==> src/rtl/noc_pkg.sv <==
// Shared NoC link definitions: packet layout, field widths/positions and the
// receive-controller state encoding.
package noc_pkg;

  localparam int PKT_W    = 35;
  localparam int ADDR_W   = 4;
  localparam int TYPE_W   = 2;
  localparam int DATA_W   = 25;
  localparam int DEST_LSB = 31;
  localparam int SRC_LSB  = 27;
  localparam int TYPE_LSB = 25;
  localparam int FIFO_W   = ADDR_W + TYPE_W + DATA_W;

  typedef enum logic [1:0] {
    IFMAP  = 2'b00,
    FILTER = 2'b01,
    PSUM   = 2'b10,
    SPIKE  = 2'b11
  } pkt_type_t;

  typedef struct packed {
    logic [ADDR_W-1:0] dest;
    logic [ADDR_W-1:0] src;
    pkt_type_t         ptype;
    logic [DATA_W-1:0] data;
  } noc_pkt_t;

  typedef enum logic {
    ST_IDLE = 1'b0,
    ST_ACK  = 1'b1
  } rx_state_t;

endpackage

==> src/rtl/depkt_fifo.sv <==
// First-word-fall-through FIFO for unpacked packets. The head output holds the
// last presented entry (or zero after reset) while the FIFO is empty.
module depkt_fifo #(
  parameter int DEPTH = 4,
  parameter int W     = 31
) (
  input  logic         clk,
  input  logic         reset,
  input  logic         push,
  input  logic [W-1:0] push_data,
  input  logic         pop,
  output logic         full,
  output logic         empty,
  output logic [W-1:0] head
);

  localparam int AW = $clog2(DEPTH);

  logic [AW:0]  wr_ptr_q, wr_ptr_d;
  logic [AW:0]  rd_ptr_q, rd_ptr_d;
  logic [W-1:0] hold_q, hold_d;
  logic [W-1:0] mem_q [DEPTH];
  logic         do_push, do_pop;

  // Pointers carry one extra wrap bit so full and empty are distinguishable.
  always_comb begin
    empty    = (wr_ptr_q == rd_ptr_q);
    full     = (wr_ptr_q[AW-1:0] == rd_ptr_q[AW-1:0]) && (wr_ptr_q[AW] != rd_ptr_q[AW]);
    do_push  = push && !full;
    do_pop   = pop && !empty;
    head     = empty ? hold_q : mem_q[rd_ptr_q[AW-1:0]];
    hold_d   = head;
    wr_ptr_d = wr_ptr_q + {{AW{1'b0}}, do_push};
    rd_ptr_d = rd_ptr_q + {{AW{1'b0}}, do_pop};
  end

  always_ff @(posedge clk) begin
    if (reset) begin
      wr_ptr_q <= '0;
      rd_ptr_q <= '0;
      hold_q   <= '0;
    end else begin
      wr_ptr_q <= wr_ptr_d;
      rd_ptr_q <= rd_ptr_d;
      hold_q   <= hold_d;
    end
  end

  always_ff @(posedge clk) begin
    if (do_push) begin
      mem_q[wr_ptr_q[AW-1:0]] <= push_data;
    end
  end

endmodule

==> src/rtl/depacketize_receive_controller.sv <==
// Receive endpoint of the NoC link: four-phase req/ack capture, destination
// check, FIFO buffering and valid/ready delivery. Define DEPKT_SYNC_EN to
// pass in_req through a 2-flop synchronizer.
module depacketize_receive_controller
  import noc_pkg::*;
#(
  parameter logic [3:0] NODE_ADDR = 4'd0,
  parameter int         DEPTH     = 4,
  parameter int         CNT_W     = 16
) (
  input  logic              clk,
  input  logic              reset,
  input  logic              in_req,
  input  logic [PKT_W-1:0]  in_data,
  output logic              in_ack,
  output logic              out_valid,
  input  logic              out_ready,
  output logic [ADDR_W-1:0] out_src,
  output logic [TYPE_W-1:0] out_type,
  output logic [DATA_W-1:0] out_data,
  output logic [CNT_W-1:0]  pkt_cnt,
  output logic              addr_err
);

  rx_state_t         state_q, state_d;
  noc_pkt_t          pkt;
  logic              req_s;
  logic              capture, match, fifo_push, fifo_pop, fifo_full, fifo_empty;
  logic [FIFO_W-1:0] head;
  logic [CNT_W-1:0]  cnt_q, cnt_d;
  logic              err_q, err_d;

`ifdef DEPKT_SYNC_EN
  logic [1:0] sync_q, sync_d;

  always_comb begin
    sync_d = {sync_q[0], in_req};
    req_s  = sync_q[1];
  end

  always_ff @(posedge clk) begin
    if (reset) sync_q <= '0;
    else       sync_q <= sync_d;
  end
`else
  assign req_s = in_req;
`endif

  always_comb begin
    pkt.dest  = in_data[DEST_LSB +: ADDR_W];
    pkt.src   = in_data[SRC_LSB +: ADDR_W];
    pkt.ptype = pkt_type_t'(in_data[TYPE_LSB +: TYPE_W]);
    pkt.data  = in_data[DATA_W-1:0];
  end

  // Misaddressed packets are acknowledged too so the link never stalls.
  always_comb begin
    capture   = (state_q == ST_IDLE) && req_s && !fifo_full;
    match     = (pkt.dest == NODE_ADDR);
    fifo_push = capture && match;
    fifo_pop  = !fifo_empty && out_ready;
    cnt_d     = fifo_push ? cnt_q + CNT_W'(1) : cnt_q;
    err_d     = err_q | (capture && !match);
  end

  always_ff @(posedge clk) begin
    if (reset) begin
      state_q <= ST_IDLE;
      cnt_q   <= '0;
      err_q   <= 1'b0;
    end else begin
      state_q <= state_d;
      cnt_q   <= cnt_d;
      err_q   <= err_d;
    end
  end

  always_comb begin
    state_d = state_q;
    case (state_q)
      ST_IDLE: if (req_s && !fifo_full) state_d = ST_ACK;
      ST_ACK:  if (!req_s)              state_d = ST_IDLE;
      default:                          state_d = ST_IDLE;
    endcase
  end

  always_comb begin
    in_ack    = (state_q == ST_ACK);
    out_valid = !fifo_empty;
    out_data  = head[DATA_W-1:0];
    out_type  = head[DATA_W +: TYPE_W];
    out_src   = head[DATA_W+TYPE_W +: ADDR_W];
    pkt_cnt   = cnt_q;
    addr_err  = err_q;
  end

  depkt_fifo #(
    .DEPTH (DEPTH),
    .W     (FIFO_W)
  ) u_fifo (
    .clk       (clk),
    .reset     (reset),
    .push      (fifo_push),
    .push_data ({pkt.src, pkt.ptype, pkt.data}),
    .pop       (fifo_pop),
    .full      (fifo_full),
    .empty     (fifo_empty),
    .head      (head)
  );

endmodule
==> config.mk <==
export PLATFORM = asap7
export DESIGN_NAME = depacketize_receive_controller
export DESIGN_NICKNAME = d
export VERILOG_FILES = /design/src/rtl/noc_pkg.sv /design/src/rtl/depkt_fifo.sv /design/src/rtl/depacketize_receive_controller.sv
export SDC_FILE = /design/constraint.sdc
export NUM_CORES = 1
export LEC_CHECK = 0
export BUFFER_PORTS_ARGS = -buffer_cell BUFx4_ASAP7_75t_R
export CAP_MARGIN = 10
export CORE_AREA = 1 1 19.1 19.3
export CORNER = WC
export DETAILED_ROUTE_END_ITERATION = 10
export DIE_AREA = 0 0 20.1 20.3
export HOLD_SLACK_MARGIN = 8.0
export SYNTH_ARGS = -nofsm -noshare
export SYNTH_HDL_FRONTEND = slang
export SYNTH_SLANG_ARGS = --single-unit
==> constraint.sdc <==
# times in ps, capacitances in fF
create_clock -name clk -period 880 [get_ports clk]
set_clock_uncertainty 5 [all_clocks]
set_input_delay 88 -clock clk [delete_from_list [all_inputs] [get_ports clk]]
set_output_delay 88 -clock clk [all_outputs]
set_load 0.5 [all_outputs]
==> results.txt, run 1 <==
die area: 408.0 µm²
Slew Viols, Final: 0
drt wl/cell: 2.226 µm
top cell type's share of synthesized area: 40.70%
HPWL after detailed placement: 1712 µm
Num Clock Sinks: 179
Worst EP arrival: 684 ps
peak supply drop: 1357 µV
Gate Count Post-Synth: 1,025
Hold Fails Final Rpt: 0
outcome: completed
hold buffer count at cts: 32
commonest non-fill, non-tap cell in the layout: INVx1
critical path capture point type: output port
total negative setup slack: 0 ps
Critical path buffers and inverters: 2
first-pass GRT wire length: 4313 µm
grt total ovfl: 0
power consumption: 0.0004553 W
CP max FO: 31
kind of critical path: reg -> out
max_cap viols: 0
nets: 1,133
Most used DFF post-synth: DFFHQNx1
1st-iter DRT viols: 193
TritonCTS buffer count: 17
vias in the first global route: 8,205
fill count: 1,657
minimum clock period: 777.1 ps
crit start category: flip-flop
worst-margin pin slew: 262.9 ps
Buffers on Ports: 88
worst min-delay path category: in -> reg
synth unique cells: 28
total of warnings raised by yosys: 1
htree depth: 4
worst skew pair latency: 127 ps
Chip Height: 20.30 µm
register bit count reported by yosys: 179
Crit-path slowest cell: DFFHQNx3
DIE WIDTH: 20.10 µm
CTS tree: done
DRC violations left: 0
Vias/cell: 7.190
commonest non-fill, non-tap cells in the layout: INVx1, DFFHQNx1, AO21x1
area grow syn2layout: 13.06%
asr flop ratio synth: 0%
WL M3: 1302 µm
Setup Buffers After CTS: 0
Initial Utilization: 39.31%
M4 wire length: 201 µm
max_slew headroom: 17.85%
CP max stage delay: 177 ps
Antenna Cells: 0
Static Leak: 2062 nW
crit-path leading delay family: flip-flops
power per cell area: 3140 nW/µm²
CTS max path bufs: 2
vias: 8,923
Clk pin slew, worst setup/hold paths: 28 ps
M2 Wirelength: 1202 µm
fmax: 1287 MHz
number of core rows: 67
sequential fraction of the synthesis area: 40.70%
CTS resizes: 0
GR Util All Layers: 8.279%
area leader, netlist: DFFHQNx1
largest net degree at the start of global routing: 99
worst-path cell chain: XNOR2x2 > AND3x1 > BUFx5 > OA31x2 > BUFx4
worst endpoint required time: 787 ps
fraction of layout cells with a size suffix above 1: 37.85%
RSZ-0062 raised after global routing: false
Post-Route WL: 2763 µm
IO Pins: 89
syn_area_per_cell: 0.1251 µm²
Syn Std Cell Area: 128.2 µm²
Net Count, Synth: 1,064
post-route ant nets: 0
top area cells in the synthesized netlist: DFFHQNx1, AO21x1, OA21x2, INVx1, OA211x2
final setup fails: 0
final worst-path cycle share: 88.30%
Clock Tree Root: BUFx4
DR pass1 iterations: 4
GP Congestion: 0.5377
CORE AREA: 326.3 µm²
-- sequential cells by signal (all words and copies together), names as in the netlist --
signal,flops
addr_err,1
in_ack,1
pkt_cnt,16
u_fifo.hold_q,31
u_fifo.mem_q,124
u_fifo.rd_ptr_q,3
u_fifo.wr_ptr_q,3
-- tightest hold or removal path: cells and delay by family --
kind,cells,cell delay (ps)
buffers and inverters,2,60
AOI/OAI and AO/OA,1,18
-- stage by stage --
step / cells / util, % / setup WS (ps) / cell area [µm²] / hold WS [ps]
final: 1241 / 44.44 / 102.9 / 145.0 / 15.78
after global routing: 1241 / 44.44 / 83.45 / 145.0 / 12.77
after CTS: 1241 / 44.44 / 106.7 / 145.0 / 14.24
after detailed placement: 1177 / 41.47 / 214.6 / 135.3 / 80.57
after global placement: 1177 / 41.47 / 218.2 / 135.3 / 79.76
after floorplan: 1025 / - / 451.7 / 128.2 / 75.69
-- logic make-up (layout without fill, tap and decap cells) --
kind of cell | Yosys count | count (layout) | share of synthesized area [%]
AOI/OAI and AO/OA | 341 | 341 | 29.79
buffers and inverters | 269 | 351 | 11.96
and+or+nand+nor | 230 | 230 | 16.80
DFF | 179 | 179 | 40.70
xor gates and xnor gates | 6 | 6 | 0.7503
-- power by group --
part	total, W	internal (W)	switching (W)
combinational	0.0000661	0.0000384	0.0000262
sequential	0.000217	0.000210	0.00000717
clock	0.000172	0.0000894	0.0000824
total	0.000455	0.000337	0.000116
-- layer usage --
metal  share of wire, %  track usage (%)
M2                   44            20.23
M3                   47            16.33
M4                  7.3            1.966
M5                  2.0            1.641
M6                    0                0
M7                    0                0
-- path summary, 6_finish.rpt --
check | from | to | slack (ps) | depth (start not counted)
max | u_fifo.rd_ptr_q[1] | out_data[21] | 103 | 5
max reg2reg | u_fifo.rd_ptr_q[1] | u_fifo.mem_q[3][19] | 208 | 6
min reg2reg | pkt_cnt[6] | pkt_cnt[6] | 80 | 1
min | reset | pkt_cnt[13] | 16 | 3
-- final cells by class --
class                      count  area [µm²]  area share [%]
clock buffer                  19       4.243           2.926
clock inverter                13       3.106           2.142
inverter                     181       7.946           5.480
multi-input combinational    577       60.71           41.87
sequential                   179       52.24           36.03
tap                          134       3.907           2.695
timing repair buffer         138       12.85           8.859
-- synthesized netlist by cell type, types with 2 or more instances --
master	number
AND2x2	36
AND3x1	41
AND5x1	5
AO21x1	132
AO31x2	2
AOI21x1	3
BUFx2	69
BUFx3	4
BUFx4f	5
BUFx6f	10
DFFHQNx1	179
INVx1	181
NAND2x1	66
NOR2x1	8
NOR3x1	7
OA211x2	67
OA21x2	94
OA31x2	32
OAI21x1	9
OR2x2	8
OR3x1	12
OR4x1	40
OR5x1	6
XNOR2x2	3
XOR2x2	3
(Power assumes the default switching activity.)
==> inputs of run 2 (changes only) <==
Settings changed: CELL_PAD_IN_SITES_DETAIL_PLACEMENT set to 2, CELL_PAD_IN_SITES_GLOBAL_PLACEMENT set to 2, PLACE_DENSITY_LB_ADDON set to 0.1.
==> results.txt, run 2 (same netlist as run 1, synthesis figures left out) <==
commonest non-fill, non-tap cell in the layout: INVx1
Sw Share: 23.54%
CTS max path bufs: 2
Clock Power Share: 39.7%
WL M3: 1513 µm
Num Clock Sinks: 179
kind of critical path: reg -> out
M4 wire length: 155 µm
M2 Wirelength: 1379 µm
worst-margin pin slew: 253.9 ps
largest net degree at the start of global routing: 83
Initial Utilization: 39.31%
GR Util All Layers: 9.371%
power consumption: 0.0004710 W
Clk pin slew, worst setup/hold paths: 27 ps
RSZ-0062 raised after global routing: false
Hold Fails Final Rpt: 0
Reg2Reg Depth: 6
post-route ant nets: 0
worst setup path startpoint: u_fifo.rd_ptr_q[1]
Chip Height: 20.30 µm
number of core rows: 67
Static Leak: 2077 nW
first-pass GRT wire length: 4785 µm
start of the worst register-to-register path: u_fifo.rd_ptr_q[0]
Antenna Cells: 0
CTS tree: done
final setup fails: 0
r2r setup slk: 223 ps
Clock Tree Root: BUFx4
grt total ovfl: 0
Min-Delay Path Depth: 3
GP Congestion: 0.5249
peak supply drop: 1141 µV
power per cell area: 3259 nW/µm²
final worst-path cycle share: 84.56%
Comb pwr share: 14.1%
Setup Buffers After CTS: 0
Worst EP arrival: 651 ps
worst endpoint required time: 787 ps
fraction of layout cells with a size suffix above 1: 37.96%
critical path endpoint: out_data[14]
die area: 408.0 µm²
worst min-delay path category: in -> reg
max_cap viols: 0
critical path capture point type: output port
minimum clock period: 744.1 ps
Post-Route WL: 3111 µm
worst skew pair latency: 128 ps
total negative setup slack: 0 ps
outcome: completed
RR Endpoint: pkt_cnt[11]
max_slew headroom: 20.64%
Cell Int Power: 0.0003580 W
area grow syn2layout: 12.69%
DRC violations left: 0
Buffers on Ports: 88
CP max FO: 26
fmax: 1344 MHz
hold buffer count at cts: 32
crit start category: flip-flop
NetSw: 0.0001109 W
Vias/cell: 7.352
DR pass1 iterations: 3
vias: 9,138
commonest non-fill, non-tap cells in the layout: INVx1, DFFHQNx1, AO21x1
vias in the first global route: 8,882
Flop pwr share: 46.2%
CTS resizes: 0
drt wl/cell: 2.503 µm
nets: 1,135
IO Pins: 89
Slew Viols, Final: 0
CORE AREA: 326.3 µm²
TritonCTS buffer count: 17
htree depth: 4
DIE WIDTH: 20.10 µm
HPWL after detailed placement: 1938 µm
max reg flops: 124
1st-iter DRT viols: 176
## run 2: how the worst min path moves through the flow
| stage | from | endpoint | slack [ps] |
|---|---|---|---|
| 2_1_floorplan | pkt_cnt[6] | pkt_cnt[6] | 76 |
| 3_3_place_gp | pkt_cnt[6] | pkt_cnt[6] | 81 |
| 3_5_place_dp | pkt_cnt[6] | pkt_cnt[6] | 83 |
| 4_1_cts | reset | pkt_cnt[13] | 11 |
| 5_1_grt | reset | pkt_cnt[13] | 9 |
| 6_report | reset | pkt_cnt[13] | 16 |
## run 2: routing by layer
metal,global-route usage [%],vias to the layer above,share of wire (%)
M7,0,-,0
M6,0,0,0
M5,2.062,0,2.0
M4,1.861,68,5.0
M3,19.44,291,49
M2,21.97,5200,44
M1,-,3579,-
## run 2: stage by stage
step	util, %	hold WS, ps	std cells	instance area, µm²	worst slack [ps]
after CTS	44.29	11.15	1243	144.5	132.8
after detailed placement	41.50	82.54	1179	135.4	229.6
final	44.29	16.15	1243	144.5	135.9
after global routing	44.29	9.275	1243	144.5	110.4
after global placement	41.50	81.32	1179	135.4	232.0
after floorplan	-	75.69	1025	128.2	451.7
## run 2: worst max-delay path, cell delays in order (launching register included)
cell and delay [ps]:
DFFHQNx3 170, XNOR2x2 70, AND3x1 44, BUFx2 100
OA31x2 87, BUFx4 36
## run 2: layout make-up
cell class | instances | area, µm²
Fill cell | 2055 | 181.8
Multi-Input combinational cell | 577 | 60.71
Sequential cell | 179 | 52.24
Timing Repair Buffer | 140 | 12.93
Inverter | 181 | 7.946
Clock buffer | 24 | 5.555
Tap cell | 134 | 3.907
Clock inverter | 8 | 1.225
## run 2: power by group through the flow
stage	sequential [W]	combinational, W	clock [W]
floorplan	0.000223	0.0000497	0
global placement	0.000224	0.0000644	0
detailed placement	0.000224	0.0000649	0
CTS	0.000217	0.0000671	0.000189
global route	0.000218	0.0000703	0.000195
finish	0.000217	0.0000664	0.000187
==> inputs of run 3 (changes only) <==
Settings changed: ABC_AREA set to 1, CORE_AREA 1 1 19.1 19.3 to 1 1 20.4 20.6, DIE_AREA 0 0 20.1 20.3 to 0 0 21.4 21.6.
Clock period 880 ps to 630 ps, I/O delays scaled along.
==> results.txt, run 3 <==
top area cells in the synthesized netlist: DFFHQNx1, OAI21x1, NAND2x1, INVx1, AOI21x1
CTS tree: done
max_slew headroom: 27.51%
Seq. cell area: 52.25 µm²
DR pass1 iterations: 4
IO Pins: 89
final setup fails: 0
Syn Std Cell Area: 132.7 µm²
DIE WIDTH: 21.40 µm
Finished Layout Cells: 1,311
largest net degree at the start of global routing: 44
Antenna Cells: 0
power consumption: 0.0006113 W
Initial Utilization: 35.32%
worst-path cell chain: BUFx6f > INVx8 > BUFx6f > OA21x2 > AO32x1 > NAND2x1 > NAND2x1 > BUFx4
hold path endpoint: u_fifo.mem_q[2][1]
sequential fraction of the synthesis area: 39.32%
die area: 462.2 µm²
Gate Count Post-Synth: 1,054
Slew Viols, Final: 0
syn_area_per_cell: 0.1259 µm²
Post-Route WL: 3311 µm
top-count cell post-synth: OAI21x1
minimum clock period: 606.2 ps
post-synthesis xor/xnor area fraction: 0.7250%
critical path capture point type: output port
TritonCTS buffer count: 17
top cell type's share of synthesized area: 39.32%
r2r setup slk: 38 ps
1st-iter DRT viols: 104
Min-Delay Path Depth: 4
Vias/cell: 7.156
grt total ovfl: 0
area grow syn2layout: 13.63%
first-pass GRT wire length: 5066 µm
nets: 1,194
DRC violations left: 0
asr flop ratio synth: 0%
max_cap viols: 0
worst skew pair latency: 128 ps
hold_sp: in_data[1]
RR Endpoint: pkt_cnt[10]
Net Count, Synth: 1,093
htree depth: 4
Post-synth top cells: OAI21x1, DFFHQNx1, NAND2x1
synth unique cells: 25
worst endpoint required time: 562 ps
Chip Height: 21.60 µm
kind of critical path: reg -> out
number of core rows: 72
total negative setup slack: 0 ps
Clock Tree Root: BUFx4
simple-gate share of the synthesized area: 19.97%
drt wl/cell: 2.526 µm
fraction of layout cells with a size suffix above 1: 22.02%
dpl cells: 1,240
vias in the first global route: 9,275
Worst EP arrival: 538 ps
CP max stage delay: 106 ps
area leader, netlist: DFFHQNx1
combinational family with the most area after synthesis: compound AO/OA/AOI/OAI gates
area of the multi-input gates: 67.04 µm²
max reg flops: 124
final worst-path cycle share: 96.23%
Clk pin slew, worst setup/hold paths: 27 ps
commonest non-fill, non-tap cells in the layout: OAI21x1, DFFHQNx1, NAND2x1
start of the worst register-to-register path: u_fifo.wr_ptr_q[2]
fill count: 2,307
total of warnings raised by yosys: 1
peak supply drop: 1560 µV
Hold Fails Final Rpt: 0
Reg2Reg Depth: 9
fmax: 1650 MHz
Static Leak: 2050 nW
GR Util All Layers: 8.873%
Crit-path slowest cell: DFFHQNx2
power per cell area: 4053 nW/µm²
Final Cell Area: 150.8 µm²
GP Congestion: 0.5332
CP max FO: 19
Compound-Gate Fraction of Synth Area: 29.81%
commonest non-fill, non-tap cell in the layout: OAI21x1
worst-margin pin slew: 232.0 ps
outcome: completed
CORE AREA: 375.8 µm²
CTS max path bufs: 2
crit start category: flip-flop
Most used DFF post-synth: DFFHQNx1
Buffers on Ports: 88
RSZ-0062 raised after global routing: false
vias: 9,381
post-route ant nets: 0
Num Clock Sinks: 179
register bit count reported by yosys: 179
adder-cell area share of the yosys netlist: 0%
DP Area: 142.5 µm²
HPWL after detailed placement: 2128 µm
worst min-delay path category: in -> reg
## run 3: stage by stage
step / util, % / hold WS, ps / setup slack [ps]
2_1_floorplan: - / 70.67 / 161.5
3_3_place_gp: 37.93 / 73.55 / 76.81
3_5_place_dp: 37.93 / 73.94 / 66.46
4_1_cts: 40.07 / 11.93 / 2.517
5_1_grt: 40.13 / 9.152 / 0.8629
6_report: 40.13 / 18.27 / 23.76
## run 3: worst max path at each step
stage,depth (start not counted),from,end,slack (ps)
floorplan,9,u_fifo.wr_ptr_q[1],u_fifo.mem_q[3][26],162
global placement,8,u_fifo.wr_ptr_q[2],pkt_cnt[10],77
detailed placement,8,u_fifo.wr_ptr_q[2],pkt_cnt[10],66
CTS,7,u_fifo.rd_ptr_q[0],out_data[0],3
global route,8,u_fifo.rd_ptr_q[0],out_data[0],0.9
finish,8,u_fifo.rd_ptr_q[0],out_data[0],24
## run 3: final cells by class
type,instances,area share (%)
Clock buffer,25,3.055
Sequential cell,179,34.64
Timing Repair Buffer,160,10.07
Clock inverter,6,0.3093
Tap cell,144,2.784
Inverter,156,4.630
Multi-Input combinational cell,640,44.45
Timing Repair inverter,1,0.05800
## run 3: logic make-up after synthesis
kind of cell,Yosys count
xor gates and xnor gates,6
DFF,179
AOI/OAI and AO/OA,346
buffers and inverters,235
and+or+nand+nor,288
## run 3: critical path, delay by kind of cell (launching register included)
family          cells  cell delay [ps]
flops               1              106
buf+inv             4              155
simple gates        2               53
compound gates      2               87
## run 3: what timing repair did
item | 4_1_cts | 5_1_grt
setup buffers | 1 | 2
gates cloned | 0 | 1
pin swaps | 1 | 0
hold buffers | 35 | 1
resized for setup | 9 | 3
endpoints found under the setup margin | 29 | 30
hold endpoints to repair | 117 | 1
## run 3: report_power, final
| part | leakage (nW) | switching, W | internal, W | total (W) |
|---|---|---|---|---|
| logic | 1460 | 0.0000499 | 0.0000464 | 0.0000977 |
| clock network | 100 | 0.0000986 | 0.000119 | 0.000218 |
| registers | 491 | 0.00000482 | 0.000290 | 0.000295 |
| total | 2050 | 0.000153 | 0.000456 | 0.000611 |
## run 3: routing by layer
metal / wire [µm] / GRT usage [%] / vias up / part of all wire (%)
M7: 0 / 0 / - / 0
M6: 0 / 0 / 0 / 0
M5: 64 / 1.894 / 0 / 1.9
M4: 134 / 2.107 / 75 / 4.0
M3: 1674 / 18.64 / 250 / 51
M2: 1438 / 20.27 / 5396 / 43
M1: - / - / 3660 / -
